--- src/rtl/uart_receiver_if.sv ---
// uart_receiver_if: serial input and received-byte outputs of the UART receiver.
interface uart_receiver_if;
    logic       RxD;
    logic       Rx_sample_ENABLE;
    logic [7:0] Rx_DATA;
    logic       Rx_VALID;
    logic       Rx_PERROR;
    logic       Rx_FERROR;
    logic       Rx_BUSY;
    modport master (output RxD, Rx_sample_ENABLE, input Rx_DATA, Rx_VALID, Rx_PERROR, Rx_FERROR, Rx_BUSY);
    modport slave (input RxD, Rx_sample_ENABLE, output Rx_DATA, Rx_VALID, Rx_PERROR, Rx_FERROR, Rx_BUSY);
endinterface

--- src/rtl/uart_receiver.sv ---
// uart_receiver: 16x-oversampled receiver for start/8 data LSB-first/parity/stop frames.
module uart_receiver #(
    parameter bit PARITY_ODD = 1'b0
) (
    input logic            clk,
    input logic            reset,
    uart_receiver_if.slave rx
);
    localparam logic [2:0] IDLE = 3'd0, START = 3'd1, DATA = 3'd2, PARITY = 3'd3, STOP = 3'd4;
    logic [2:0] state;
    logic [3:0] tick_cnt;
    logic [2:0] bit_idx;
    logic [7:0] shift;
    logic       par;
    logic       sync1;
    logic       rxd_s;
    logic       perr;
    assign perr = (^shift ^ par) != PARITY_ODD;
    always_ff @(posedge clk or negedge reset) begin
        if (!reset) begin
            state        <= IDLE;
            tick_cnt     <= '0;
            bit_idx      <= '0;
            shift        <= '0;
            par          <= 1'b0;
            sync1        <= 1'b1;
            rxd_s        <= 1'b1;
            rx.Rx_DATA   <= '0;
            rx.Rx_VALID  <= 1'b0;
            rx.Rx_PERROR <= 1'b0;
            rx.Rx_FERROR <= 1'b0;
            rx.Rx_BUSY   <= 1'b0;
        end else begin
            {rxd_s, sync1} <= {sync1, rx.RxD};
            rx.Rx_VALID    <= 1'b0;
            if (rx.Rx_sample_ENABLE) begin
                tick_cnt <= tick_cnt + 4'd1;
                case (state)
                    IDLE: begin
                        tick_cnt <= '0;
                        if (!rxd_s) begin
                            state      <= START;
                            rx.Rx_BUSY <= 1'b1;
                        end
                    end
                    // mid start bit: a high line here was only a glitch
                    START: if (tick_cnt == 4'd7) begin
                        tick_cnt   <= '0;
                        bit_idx    <= '0;
                        state      <= rxd_s ? IDLE : DATA;
                        rx.Rx_BUSY <= !rxd_s;
                    end
                    DATA: if (tick_cnt == 4'd15) begin
                        shift[bit_idx] <= rxd_s;
                        bit_idx        <= bit_idx + 3'd1;
                        if (bit_idx == 3'd7) state <= PARITY;
                    end
                    PARITY: if (tick_cnt == 4'd15) begin
                        par   <= rxd_s;
                        state <= STOP;
                    end
                    STOP: if (tick_cnt == 4'd15) begin
                        state        <= IDLE;
                        rx.Rx_BUSY   <= 1'b0;
                        rx.Rx_DATA   <= shift;
                        rx.Rx_PERROR <= perr;
                        rx.Rx_FERROR <= !rxd_s;
                        rx.Rx_VALID  <= !perr && rxd_s;
                    end
                    default: begin
                        state      <= IDLE;
                        rx.Rx_BUSY <= 1'b0;
                    end
                endcase
            end
        end
    end
endmodule

--- src/flat_wrapper.sv ---
// flat-port wrapper written by rule: the top's interface ports become plain ports
module uart_receiver_flat 
#(
    parameter bit PARITY_ODD = 1'b0
)
  (clk, reset, rx_RxD, rx_Rx_sample_ENABLE, rx_Rx_DATA, rx_Rx_VALID, rx_Rx_PERROR, rx_Rx_FERROR, rx_Rx_BUSY);
  uart_receiver_if rx_i ();
  input logic clk;
  input logic reset;
  input wire logic [$bits(rx_i.RxD)-1:0] rx_RxD;
  input wire logic [$bits(rx_i.Rx_sample_ENABLE)-1:0] rx_Rx_sample_ENABLE;
  output wire logic [$bits(rx_i.Rx_DATA)-1:0] rx_Rx_DATA;
  output wire logic [$bits(rx_i.Rx_VALID)-1:0] rx_Rx_VALID;
  output wire logic [$bits(rx_i.Rx_PERROR)-1:0] rx_Rx_PERROR;
  output wire logic [$bits(rx_i.Rx_FERROR)-1:0] rx_Rx_FERROR;
  output wire logic [$bits(rx_i.Rx_BUSY)-1:0] rx_Rx_BUSY;
  assign rx_i.RxD = rx_RxD;
  assign rx_i.Rx_sample_ENABLE = rx_Rx_sample_ENABLE;
  assign rx_Rx_DATA = rx_i.Rx_DATA;
  assign rx_Rx_VALID = rx_i.Rx_VALID;
  assign rx_Rx_PERROR = rx_i.Rx_PERROR;
  assign rx_Rx_FERROR = rx_i.Rx_FERROR;
  assign rx_Rx_BUSY = rx_i.Rx_BUSY;
  uart_receiver #(.PARITY_ODD(PARITY_ODD)) u_core (.clk(clk), .reset(reset), .rx(rx_i));
endmodule
--- config.mk ---
export PLATFORM = ihp-sg13g2
export DESIGN_NAME = uart_receiver_flat
export DESIGN_NICKNAME = d
export VERILOG_FILES = /design/src/rtl/uart_receiver_if.sv /design/src/rtl/uart_receiver.sv /design/src/flat_wrapper.sv
export SDC_FILE = /design/constraint.sdc
export NUM_CORES = 1
export LEC_CHECK = 0
export BUFFER_PORTS_ARGS = -buffer_cell sg13g2_buf_1
export CAP_MARGIN = 30
export CORE_UTILIZATION = 62
export DETAILED_ROUTE_END_ITERATION = 16
export PLACE_DENSITY = 0.95
export SYNTH_ARGS = -nofsm -noshare
export SYNTH_HDL_FRONTEND = slang
export SYNTH_SLANG_ARGS = --single-unit
--- constraint.sdc ---
create_clock -name clk -period 2.5 [get_ports clk]
set_clock_uncertainty 0.05 [all_clocks]
set_input_delay 0.25 -clock clk [delete_from_list [all_inputs] [get_ports clk]]
set_output_delay 0.25 -clock clk [all_outputs]
set_load 0.03 [all_outputs]
==> results.txt, run 1 <==
----------------------------------------------------
[Timing]
  Worst relative slew slack ... 0.8527
  Worst hold margin ... approximately 0.063 ns
  Setup TNS after final layout ... 0 ns
  Fin. max-slew vios ... 0
  Peak clock frequency supported by timing ... roughly 650 MHz
  Final critical delay including setup and external delays ... around 1.5 ns
  Post-route worst setup slack ... between 0.9 and 1 ns
  Setup repair after global routing missed its margin ... false
  Tcrit/Tclk final ... 0.6190
  Pins over their fanout limit ... 0
  Final Hold Violating Endpoints ... 0
  Worst Tran Pin Value ... roughly 0.37 ns
  Number of setup violations in the final report ... 0

[Clock tree]
  Maximum level of the CTS H-tree ... 3
  Clock network latency to the later pin of the worst-skew pair ... between 0.2 and 0.25 ns
  Deepest clock path buffer count ... 2
  Root Buffer Master ... sg13g2_buf_2
  Clock slew at reported path FFs ... ~0.050 ns
  Post-CTS repair timing setup buffer count ... 0
  # clock sinks ... 33
  TritonCTS clock tree ... done
  Total clock buffers created by CTS ... 9
  Hold buffers post-CTS ... 0
  CTS resizes ... 0

[Yosys]
  Synthesis Warnings ... 1
  Most used flip-flop cell after synthesis ... sg13g2_dfrbpq_1
  Post-Syn Instances ... 160
  Post-Synthesis Net Count ... 164
  Register bit count reported by yosys ... 33
  Leading post-synthesis cells by cell area ... sg13g2_dfrbpq_1 55%, sg13g2_mux2_1 7.5%, sg13g2_o21ai_1 6.2%
  Part of the Yosys area used for sequential elements ... 0.5534
  Synthesized area per cell ... 18.26 um2
  Library cell with the largest summed area after synthesis ... sg13g2_dfrbpq_1
  Synth cell types ... 26
  Area of the mapped netlist ... about 3000 um2
  Area share of the largest cell type after synthesis ... 0.5534

[Cells and area]
  Layout Cells excl Fill ... slightly below 200
  Leading cell type in the layout, fill and taps excluded ... sg13g2_dfrbpq_1
  Share of layout cells above drive strength 1 ... 0.06633
  Fill cell instance count of the final layout ... between 150 and 200
  Combined area of the multi-input logic cells ... ~1200 um2
  Antenna diode count ... 0
  Final non-filler cell area ... between 3000 and 4000 um2
  Most used cells in the layout excluding fill and tap cells ... 33 x sg13g2_dfrbpq_1, 26 x sg13g2_buf_1, 20 x sg13g2_nand2_1, 20 x sg13g2_o21ai_1, 18 x sg13g2_inv_1
  Area growth from synthesis to final layout ... 8.447%
  Sequential cell area ... roughly 1600 um2
  Nets@finish ... 195

[Placed design]
  DP Cell Count ... 180
  Post-detailed-placement half-perimeter wirelength ... 3.475 mm
  Post-placement worst setup slack ... about 0.97 ns
  Number of buffers added on ports ... 15
  Routability cong. ... 0.4556
  Placed inst area ... 3048 um2

[Pwr]
  Share of total power in sequential cells ... 0.683
  Switching part of the total ... 0.2334
  Worst voltage drop across the vdd grid ... about 2.5 mV
  Portion of total power attributed to combinational logic ... 0.154
  Cell internal pwr ... between 0.9 and 1 mW
  Clock Power Share ... 0.163
  Power density over cell area ... around 380 nW/um2
  Reported net switching power ... between 0.2 and 0.3 mW
  Leakage power of the design ... a little over 90 nW

[Global routing]
  Number of antenna violations at the first check in global routing ... 0
  Via count of the first global-routing pass ... 1252
  Wire length of the first global-routing pass ... between 7 and 8 mm
  Overall fraction of global-route tracks in use ... 0.06696
  Grt total ovfl ... 0
  Maximum number of pins on one net before global-route repair ... 9

[Die]
  Core footprint ... about 4400 um2
  Die ar. ... 10740 um2
  # IOs ... 16
  Number of tap cells inserted ... 0
  Horiz. Die Dim ... 103.6 um
  Cell Rows ... 17
  Starting Density ... 0.6669
  Y dimension of the die ... 103.6 um

[Drt]
  Vias per cell ... approximately 6.6
  Router iterations before antenna repair ... 4
  Remaining antenna violation count ... 0
  Post-DR wirelength/cell ... between 20 and 25 um
  DR vias ... approximately 1300
  Total length of routed wires ... about 4.5 mm
  Number of design rule violations left after detail routing ... 0
  Detailed router's first-iteration violation count ... between 100 and 150

[Job]
  Max_cap viols ... 0

[Critical path]
  Critical path start-end classification ... reg -> reg
  Maximum single-stage delay on the critical path ... 0.26 ns
  WP data arrival ... 1.62 ns
  Capturing element type of the critical path ... flop
  Worst-case reg-to-reg path depth ... 5
  Max Fanout on Critical Path ... 8
  Cell-by-cell trace of the critical path ... nand3_1, nor2_2, and4_2, buf_1, mux2_1
  Critical-path top delay cell ... sg13g2_nand3_1
  Crit path required time ... ~2.6 ns
  Startpoint Class ... flop

[Hold path]
  Hold Crit Depth ... 2
  Min-delay worst type ... in -> reg

[Status]
  Result of the run ... completed

----------------------------------------------------
sequential cells by signal (all words and copies together) (netlist names):
| name | cells |
|---|---|
| u_core.rx.Rx_DATA | 8 |
| u_core.shift | 8 |
| u_core.tick_cnt | 4 |
| u_core.bit_idx | 3 |
| u_core.state | 3 |
| u_core.par | 1 |
| u_core.rx.Rx_BUSY | 1 |
| u_core.rx.Rx_FERROR | 1 |
| u_core.rx.Rx_PERROR | 1 |
| u_core.rx.Rx_VALID | 1 |
| u_core.rxd_s | 1 |
| u_core.sync1 | 1 |
metrics by stage:
step | power, mW | util
2_1_floorplan | 0.9592 | -
3_3_place_gp | 0.9947 | 0.6959
3_5_place_dp | 1.012 | 0.6959
4_1_cts | 1.205 | 0.7233
5_1_grt | 1.263 | 0.7233
6_report | 1.206 | 0.7233
cells in the mapped netlist (all sizes together) (3+ instances only):
library cell  count
a21oi             7
nor4              4
nand3             5
a21o              3
nand2            20
a22oi             3
dfrbpq           33
inv              11
nor3              8
nor2              6
xor2              4
mux2             13
o21ai            20
xnor2             6
buf               6
nand4             4
path summary, 6_finish.rpt:
kind | endpoint | startpoint | slack, ns
max | u_core.rx.Rx_DATA[6]$_DFFE_PN0P_ | u_core.tick_cnt[0]$_DFFE_PN0P_ | 0.95
min | u_core.sync1$_DFF_PN1_ | rx_RxD | 0.06
max reg2reg | u_core.rx.Rx_DATA[6]$_DFFE_PN0P_ | u_core.tick_cnt[0]$_DFFE_PN0P_ | 0.95
min reg2reg | u_core.rxd_s$_DFF_PN1_ | u_core.sync1$_DFF_PN1_ | 0.15
max in group asynchronous | u_core.rx.Rx_DATA[3]$_DFFE_PN0P_ | reset | 1.67
min in group asynchronous | u_core.bit_idx[1]$_DFFE_PN0P_ | reset | 0.22
layout make-up:
class | count | share of cell area
clock buffer | 9 | 0.02577
clock inverter | 7 | 0.01203
inverter | 11 | 0.01890
multi-input combinational | 110 | 0.3734
sequential | 33 | 0.5103
timing repair buffer | 26 | 0.05956
critical path: cells and delay by family, from the launching register on:
kind                   cells  cell delay, ns
buffers and inverters      1            0.21
flip-flops                 1            0.25
multiplexers               1            0.21
AND/OR/NAND/NOR            3            0.71
layer usage:
| layer | global-route usage | wire, um | vias to the layer above |
|---|---|---|---|
| Metal4 | 0.004098 | 245 | 2 |
| Metal3 | 0.09601 | 1871 | 62 |
| Metal1 | - | - | 645 |
| Metal5 | 0 | 7 | - |
| Metal2 | 0.1794 | 2389 | 577 |
cell families after synthesis:
logic type      after synthesis  share of synthesized area
compound gates               33                     0.1080
xor+xnor                     10                    0.04969
buf+inv                      17                    0.04162
flops                        33                     0.5534
mux                          13                    0.08137
simple gates                 54                     0.1658
power by group through the flow:
stage / clock, mW / sequential, mW / combinational, mW
2_1_floorplan: 0 / 0.821 / 0.138
3_3_place_gp: 0 / 0.827 / 0.167
3_5_place_dp: 0 / 0.835 / 0.177
4_1_cts: 0.202 / 0.822 / 0.181
5_1_grt: 0.230 / 0.826 / 0.207
6_report: 0.197 / 0.824 / 0.185
No activity file was read; power rests on OpenSTA's default activity.
==> inputs of run 2 (changes only) <==
ABC_AREA = 1   (was unset)
CORE_UTILIZATION = 58   (was 62)
PLACE_DENSITY = 0.9   (was 0.95)
clock period = 1.6 ns   (was 2.5 ns; I/O delays follow)
==> run 2 against run 1 <==
Cell count up 12%. Area after synthesis increased by 0.25%. Hold slack better by 0.064 ns. Maximum frequency up 17%. Global-route usage down 0.85 points. Final area up 2.9%. Sequential share of layout area down 1.4 points. First-iteration DRC count is 52% lower. Critical path type unchanged. Largest cell class unchanged.
==> results.txt, run 2 <==
----------------------------------------------------
[Global routing]
  Overall fraction of global-route tracks in use ... 0.05843 (was 0.06696)
  Wire length of the first global-routing pass ... 7.149 mm (was 7.704 mm)
  Maximum number of pins on one net before global-route repair ... 9 (unchanged)
  Via count of the first global-routing pass ... 1244 (was 1252)
  Grt total ovfl ... 0 (unchanged)
  Number of antenna violations at the first check in global routing ... 0 (unchanged)

[Critical path]
  Worst-case reg-to-reg path depth ... 8 (was 5)
  Critical path depth ... 8 (was 5)
  Critical-path top delay cell ... sg13g2_dfrbpq_1 (was sg13g2_nand3_1)
  Maximum single-stage delay on the critical path ... 0.21 ns (was 0.26 ns)
  WP data arrival ... 1.37 ns (was 1.62 ns)
  Critical path start-end classification ... reg -> reg (unchanged)
  Startpoint Class ... flop (unchanged)
  Crit-path leading delay family ... simple AND/OR/NAND/NOR gates (unchanged)
  Cell-by-cell trace of the critical path ... nand3_1, nor2_2, inv_2, nor2_2, inv_2, nor2b_2, buf_2, mux2_2 (was nand3_1, nor2_2, and4_2, buf_1, mux2_1)
  Capturing element type of the critical path ... flop (unchanged)
  Max Fanout on Critical Path ... 8 (unchanged)
  Buffers & Inverters on Critical Path ... 3 (was 1)
  Crit path required time ... 1.65 ns (was 2.57 ns)

[Drt]
  Routed length on Metal2 ... 2.189 mm (was 2.389 mm)
  DR vias ... 1250 (was 1286)
  Total length of routed wires ... 4.143 mm (was 4.513 mm)
  Vias per cell ... 5.708 (was 6.561)
  Detailed router's first-iteration violation count ... 54 (was 113)
  Post-DR wirelength/cell ... 18.92 um (was 23.03 um)
  Number of design rule violations left after detail routing ... 0 (unchanged)
  Metal3 routed wirelength ... 1.859 mm (was 1.871 mm)
  WL Metal4 ... 94 um (was 245 um)
  Router iterations before antenna repair ... 4 (unchanged)
  Remaining antenna violation count ... 0 (unchanged)

[Pwr]
  Leakage power of the design ... 116.0 nW (was 93.20 nW)
  Worst voltage drop across the vdd grid ... 4.012 mV (was 2.543 mV)
  Power density over cell area ... 633.7 nW/um2 (was 380.8 nW/um2)

[Clock tree]
  Hold buffers post-CTS ... 1 (was 0)
  Clock network latency to the later pin of the worst-skew pair ... 0.22 ns (was 0.24 ns)
  Root Buffer Master ... sg13g2_buf_4 (was sg13g2_buf_2)
  TritonCTS clock tree ... done (unchanged)
  Maximum level of the CTS H-tree ... 3 (unchanged)
  Deepest clock path buffer count ... 2 (unchanged)
  Total clock buffers created by CTS ... 9 (unchanged)
  # clock sinks ... 33 (unchanged)
  Post-CTS repair timing setup buffer count ... 0 (unchanged)
  CTS resizes ... 0 (unchanged)
  Clock slew at reported path FFs ... 0.04 ns (was 0.05 ns)

[Status]
  Result of the run ... completed (unchanged)

[Die]
  Cell Rows ... 18 (was 17)
  Number of tap cells inserted ... 0 (unchanged)
  # IOs ... 16 (unchanged)
  Core footprint ... 4801 um2 (was 4380 um2)
  Starting Density ... 0.6100 (was 0.6669)
  Die ar. ... 11250 um2 (was 10740 um2)
  Horiz. Die Dim ... 106.1 um (was 103.6 um)
  Y dimension of the die ... 106.1 um (was 103.6 um)

[Yosys]
  Post-Syn Instances ... 182 (was 160)
  Area share of the largest cell type after synthesis ... 0.5521 (was 0.5534)
  Most used flip-flop cell after synthesis ... sg13g2_dfrbpq_1 (unchanged)
  Library cell with the largest summed area after synthesis ... sg13g2_dfrbpq_1 (unchanged)
  Top cells by instance count after synthesis ... 48 x sg13g2_nand2_1, 33 x sg13g2_dfrbpq_1, 17 x sg13g2_inv_1, 15 x sg13g2_nor2_1, 13 x sg13g2_o21ai_1 (was 33 x sg13g2_dfrbpq_1, 20 x sg13g2_nand2_1, 20 x sg13g2_o21ai_1, 12 x sg13g2_mux2_1, 11 x sg13g2_inv_1)
  Part of the Yosys area used for sequential elements ... 0.5521 (was 0.5534)
  Synthesized area per cell ... 16.09 um2 (was 18.26 um2)
  Area of the mapped netlist ... 2928 um2 (was 2921 um2)
  Synthesis Warnings ... 1 (unchanged)
  Synth cell types ... 23 (was 26)
  Post-Synthesis Net Count ... 186 (was 164)
  Cell with the most instances after synthesis ... sg13g2_nand2_1 (was sg13g2_dfrbpq_1)
  Leading post-synthesis cells by cell area ... sg13g2_dfrbpq_1 55%, sg13g2_nand2_1 12%, sg13g2_o21ai_1 4.0% (was sg13g2_dfrbpq_1 55%, sg13g2_mux2_1 7.5%, sg13g2_o21ai_1 6.2%)
  Register bit count reported by yosys ... 33 (unchanged)

[Cells and area]
  Area growth from synthesis to final layout ... 11.34% (was 8.447%)
  Leading cell type in the layout, fill and taps excluded ... sg13g2_nand2_1 (was sg13g2_dfrbpq_1)
  Final Util ... 0.6791 (was 0.7233)
  Antenna diode count ... 0 (unchanged)
  Most used cells in the layout excluding fill and tap cells ... 48 x sg13g2_nand2_1, 33 x sg13g2_dfrbpq_1, 24 x sg13g2_inv_1 (was 33 x sg13g2_dfrbpq_1, 26 x sg13g2_buf_1, 20 x sg13g2_nand2_1, 20 x sg13g2_o21ai_1, 18 x sg13g2_inv_1)
  Biggest registers after layout ... u_core.rx.Rx_DATA x8, u_core.shift x8, u_core.tick_cnt x4 (unchanged)
  Nets@finish ... 218 (was 195)
  Share of layout cells above drive strength 1 ... 0.1096 (was 0.06633)
  Fill cell instance count of the final layout ... 213 (was 186)

[Placed design]
  Routability cong. ... 0.4517 (was 0.4556)
  Post-detailed-placement half-perimeter wirelength ... 3.301 mm (was 3.475 mm)
  Number of buffers added on ports ... 15 (unchanged)

[Job]
  Max_cap viols ... 0 (unchanged)

[Timing]
  Pins over their fanout limit ... 0 (unchanged)
  Number of setup violations in the final report ... 0 (unchanged)
  Final critical delay including setup and external delays ... 1.321 ns (was 1.548 ns)
  Setup repair after global routing missed its margin ... false (unchanged)
  Tcrit/Tclk final ... 0.8255 (was 0.6190)
  Final Hold Violating Endpoints ... 0 (unchanged)
  Worst relative slew slack ... 0.8929 (was 0.8527)
  Peak clock frequency supported by timing ... 757.2 MHz (was 646.2 MHz)
  Fin. max-slew vios ... 0 (unchanged)
  Setup TNS after final layout ... 0 ns (unchanged)
  Worst Tran Pin Value ... 0.2684 ns (was 0.3693 ns)

[Hold path]
  Hold Crit Depth ... 3 (was 2)
  Min-delay worst type ... in -> reg (unchanged)

----------------------------------------------------
## run 2: cell types whose count changed after synthesis, sizes merged, moves of 7 or more
cell / change
o21ai: -7
inv: +8
nor2: +14
nand2: +29
mux2: -7
## run 2: through the flow
| stage | worst slack [ns] | hold slack [ns] | cells | area (um2) | power [mW] |
|---|---|---|---|---|---|
| after floorplan | 0.4862 | 0.1336 | 182 | 2928 | 1.568 |
| after global placement | 0.3551 | 0.1346 | 202 | 3075 | 1.645 |
| after detailed placement | 0.2777 | 0.1345 | 202 | 3075 | 1.659 |
| after CTS | 0.2901 | 0.1212 | 219 | 3260 | 2.074 |
| after global routing | 0.1923 | 0.1264 | 219 | 3260 | 2.165 |
| final | 0.2793 | 0.1274 | 219 | 3260 | 2.066 |
## run 2: layout make-up
cell class,instances,area [um2],area share
Timing Repair Buffer,23,194.1,0.05954
Sequential cell,33,1617,0.4958
Clock inverter,7,38.10,0.01169
Inverter,19,107.1,0.03283
Clock buffer,9,130.6,0.04007
Multi-Input combinational cell,128,1174,0.3600
## run 2: metal layers
metal,global-route usage,vias up,share of wire
Metal5,0,-,0
Metal1,-,683,-
Metal2,0.1504,546,0.53
Metal3,0.09067,21,0.45
Metal4,0,0,0.023
## run 2: power breakdown
part / switching [mW] / internal [mW] / total, mW
combinational: 0.214 / 0.117 / 0.331
clock: 0.195 / 0.219 / 0.414
sequential: 0.0643 / 1.26 / 1.32
## run 2: worst reg2reg max path: stages, from the launching register on
cell and delay (ns):
sg13g2_dfrbpq_1 0.21, sg13g2_nand3_1 0.14, sg13g2_nor2_2 0.11, sg13g2_inv_2 0.05, sg13g2_nor2_2 0.10, sg13g2_inv_2 0.05
sg13g2_nor2b_2 0.13, sg13g2_buf_2 0.17, sg13g2_mux2_2 0.20
## run 2: final timing paths
| check | start | endpoint | slack (ns) |
|---|---|---|---|
| max in group asynchronous | reset | u_core.rx.Rx_DATA[2]$_DFFE_PN0P_ | 0.93 |
| min reg2reg | u_core.sync1$_DFF_PN1_ | u_core.rxd_s$_DFF_PN1_ | 0.15 |
| max | u_core.tick_cnt[1]$_DFFE_PN0P_ | u_core.rx.Rx_DATA[4]$_DFFE_PN0P_ | 0.28 |
| min | rx_Rx_sample_ENABLE | u_core.tick_cnt[0]$_DFFE_PN0P_ | 0.13 |
| max reg2reg | u_core.tick_cnt[1]$_DFFE_PN0P_ | u_core.rx.Rx_DATA[4]$_DFFE_PN0P_ | 0.28 |
| min in group asynchronous | reset | u_core.state[1]$_DFFE_PN0P_ | 0.20 |
## run 2: kinds of logic (layout without fill, tap and decap cells)
kind of cell	count (synthesis)	count (layout)	synth area share
xor+xnor	7	7	0.03470
buf+inv	21	58	0.04709
compound gates	22	22	0.07061
mux	6	6	0.03903
flops	33	33	0.5521
simple gates	93	93	0.2565
==> inputs of run 3 (changes only) <==
CORE_UTILIZATION = 52   (was 58)
PLACE_DENSITY = 0.86   (was 0.9)
clock period = 1.15 ns   (was 1.6 ns; I/O delays follow)
==> run 3 against run 2 <==
The run now ends with setup timing unresolved. Sequential share of layout area fell by 4.9 points. Wire length rose by 23%. Combinational power increased by 100%. Final area increased by 11%. Largest power group unchanged.
==> results.txt, run 3 (synthesis results as in run 2) <==
----------------------------------------------------
[Timing]
  Worst relative slew slack ... 0.9030 (was 0.8929)
  Final critical delay including setup and external delays ... 1.217 ns (was 1.321 ns)
  Number of setup violations in the final report ... 15 (was 0)
  Fin. max-slew vios ... 0 (unchanged)
  Post-route worst setup slack ... -0.06726 ns (was 0.2793 ns)
  Pins over their fanout limit ... 0 (unchanged)
  Tcrit/Tclk final ... 1.058 (was 0.8255)
  Worst Tran Pin Value ... 0.2431 ns (was 0.2684 ns)
  Setup repair after global routing missed its margin ... true (was false)
  Peak clock frequency supported by timing ... 821.5 MHz (was 757.2 MHz)
  Final Hold Violating Endpoints ... 0 (unchanged)

[Die]
  Die ar. ... 12110 um2 (was 11250 um2)
  Number of tap cells inserted ... 0 (unchanged)
  Starting Density ... 0.5480 (was 0.6100)
  Cell Rows ... 19 (was 18)
  Y dimension of the die ... 110.0 um (was 106.1 um)
  Core footprint ... 5343 um2 (was 4801 um2)
  Horiz. Die Dim ... 110.0 um (was 106.1 um)
  # IOs ... 16 (unchanged)

[Critical path]
  Crit-path leading delay family ... simple AND/OR/NAND/NOR gates (unchanged)
  Start point of the critical path ... u_core.tick_cnt[2]$_DFFE_PN0P_ (was u_core.tick_cnt[1]$_DFFE_PN0P_)
  Setup crit end ... u_core.shift[6]$_DFFE_PN0P_ (was u_core.rx.Rx_DATA[4]$_DFFE_PN0P_)
  Maximum single-stage delay on the critical path ... 0.19 ns (was 0.21 ns)
  Capturing element type of the critical path ... flop (unchanged)
  Worst-case reg-to-reg path depth ... 8 (unchanged)
  WP data arrival ... 1.26 ns (was 1.37 ns)
  Worst R2R Setup Slack ... -0.07 ns (was 0.28 ns)
  Critical path depth ... 8 (unchanged)
  Buffers & Inverters on Critical Path ... 1 (was 3)
  Max Fanout on Critical Path ... 5 (was 8)
  Capturing point of the worst reg2reg path ... u_core.shift[6]$_DFFE_PN0P_ (was u_core.rx.Rx_DATA[4]$_DFFE_PN0P_)
  Crit path required time ... 1.19 ns (was 1.65 ns)
  Critical-path top delay cell ... sg13g2_dfrbpq_1 (unchanged)
  Critical path start-end classification ... reg -> reg (unchanged)
  Cell with the most instances on the worst path ... sg13g2_nor2_2
  Cell-by-cell trace of the critical path ... nand3_1, nor2_2, inv_2, nor2_2, nand2_2, nor2_2, nand2b_1, o21ai_1 (was nand3_1, nor2_2, inv_2, nor2_2, inv_2, nor2b_2, buf_2, mux2_2)
  Startpoint Class ... flop (unchanged)
  Launch instance of the worst register-to-register path ... u_core.tick_cnt[2]$_DFFE_PN0P_ (was u_core.tick_cnt[1]$_DFFE_PN0P_)

[Cells and area]
  Most used cells in the layout excluding fill and tap cells ... 54 x sg13g2_buf_1, 42 x sg13g2_nand2_1, 31 x sg13g2_dfrbpq_1 (was 48 x sg13g2_nand2_1, 33 x sg13g2_dfrbpq_1, 24 x sg13g2_inv_1)
  Leading cell type in the layout, fill and taps excluded ... sg13g2_buf_1 (was sg13g2_nand2_1)
  Biggest registers after layout ... u_core.rx.Rx_DATA x8, u_core.shift x8, u_core.tick_cnt x4 (unchanged)
  Area growth from synthesis to final layout ... 23.73% (was 11.34%)
  Share of layout cells above drive strength 1 ... 0.1628 (was 0.1096)
  Nets@finish ... 257 (was 218)
  Antenna diode count ... 0 (unchanged)
  Fill cell instance count of the final layout ... 248 (was 213)
  Final Util ... 0.6781 (was 0.6791)

[Clock tree]
  Clock slew at reported path FFs ... 0.04 ns (about the same)
  Root Buffer Master ... sg13g2_buf_4 (unchanged)
  Total clock buffers created by CTS ... 9 (unchanged)
  Clock network latency to the later pin of the worst-skew pair ... 0.22 ns (about the same)
  # clock sinks ... 33 (unchanged)
  TritonCTS clock tree ... done (unchanged)
  Maximum level of the CTS H-tree ... 3 (unchanged)
  Deepest clock path buffer count ... 2 (unchanged)

[Placed design]
  Number of buffers added on ports ... 15 (unchanged)
  Post-detailed-placement half-perimeter wirelength ... 3.331 mm (was 3.301 mm)
  Post-placement worst setup slack ... -0.001084 ns (was 0.2777 ns)
  Routability cong. ... 0.4493 (was 0.4517)

[Drt]
  Remaining antenna violation count ... 0 (unchanged)
  Number of design rule violations left after detail routing ... 0 (unchanged)
  Detailed router's first-iteration violation count ... 110 (was 54)
  Router iterations before antenna repair ... 4 (unchanged)
  Routed length on Metal2 ... 2.723 mm (was 2.189 mm)
  Top Layer Used ... Metal4 (unchanged)
  Vias per cell ... 5.523 (was 5.708)
  Metal3 routed wirelength ... 1.986 mm (was 1.859 mm)
  DR vias ... 1425 (was 1250)
  WL Metal4 ... 375 um (was 94 um)
  Total length of routed wires ... 5.085 mm (was 4.143 mm)
  Post-DR wirelength/cell ... 19.71 um (was 18.92 um)

[Pwr]
  Leakage power of the design ... 129.7 nW (was 116.0 nW)
  Power density over cell area ... 846.7 nW/um2 (was 633.7 nW/um2)
  Worst voltage drop across the vdd grid ... 7.674 mV (was 4.012 mV)

[Global routing]
  Overall fraction of global-route tracks in use ... 0.05631 (was 0.05843)
  Via count of the first global-routing pass ... 1281 (was 1244)
  Number of antenna violations at the first check in global routing ... 0 (unchanged)
  Wire length of the first global-routing pass ... 7.286 mm (was 7.149 mm)
  Maximum number of pins on one net before global-route repair ... 9 (unchanged)
  Grt total ovfl ... 0 (unchanged)

[Job]
  Max_cap viols ... 0 (unchanged)

[Status]
  Violations in the final reports ... setup timing
  Result of the run ... finished with violations (was completed)

[Hold path]
  Min-delay worst type ... in -> reg (unchanged)

----------------------------------------------------
-- run 3: cell count changes in the layout (fill, tap and decap cells not counted), sizes merged --
| cell | change |
|---|---|
| buf | +39 |
-- run 3: worst min path at each step --
stage,depth (start not counted),from,to,slack [ns]
2_1_floorplan,1,rx_RxD,u_core.sync1$_DFF_PN1_,0.12
4_1_cts,3,rx_Rx_sample_ENABLE,u_core.tick_cnt[0]$_DFFE_PN0P_,0.06
5_1_grt,3,rx_Rx_sample_ENABLE,u_core.tick_cnt[0]$_DFFE_PN0P_,0.07
6_report,3,rx_Rx_sample_ENABLE,u_core.tick_cnt[0]$_DFFE_PN0P_,0.07
3_3_place_gp,0,u_core.sync1$_DFF_PN1_,u_core.rxd_s$_DFF_PN1_,0.13
3_5_place_dp,0,u_core.sync1$_DFF_PN1_,u_core.rxd_s$_DFF_PN1_,0.14
-- run 3: where the power goes --
group | switching [mW] | total (mW) | internal (mW)
combinational | 0.411 | 0.672 | 0.261
clock | 0.274 | 0.578 | 0.304
sequential | 0.0635 | 1.82 | 1.75
total | 0.748 | 3.07 | 2.32
-- run 3: final cells by class --
cell class	count	area, um2	area share
clock buffer	9	130.6	0.03605
clock inverter	7	38.10	0.01052
inverter	19	108.9	0.03005
multi-input combinational	128	1225	0.3380
sequential	33	1620	0.4472
timing repair buffer	62	500.8	0.1382
-- run 3: per-stage QoR --
step	hold WS (ns)	instances	power [mW]	cell area [um2]	setup TNS, ns
after floorplan	0.1158	182	2.182	2928	0
after global placement	0.1344	213	2.329	3175	0
after detailed placement	0.1363	213	2.348	3175	-0.001084
after CTS	0.05849	233	2.950	3387	0
after global routing	0.06598	258	3.229	3623	-2.428
final	0.07409	258	3.068	3623	-0.3497
-- run 3: tightest hold or removal path, stage by stage --
cell and delay [ns]:
sg13g2_buf_1 0.08, sg13g2_nor2_1 0.06, sg13g2_nor3_1 0.05
-- run 3: routing by layer --
metal / global-route usage / up-vias
Metal1: - / 752
Metal2: 0.1518 / 614
Metal3: 0.08254 / 59
Metal4: 0 / 0
Metal5: 0 / -
-- run 3: timing repair --
| item | 4_1_cts | 5_1_grt |
|---|---|---|
| gates resized for setup | 2 | 13 |
| endpoints found under the setup margin | 6 | 24 |
| pin swaps | 3 | 11 |
| hold buffers | 1 | 0 |
| setup buffers | 3 | 25 |
| endpoints found under the hold margin | 1 | 0 |
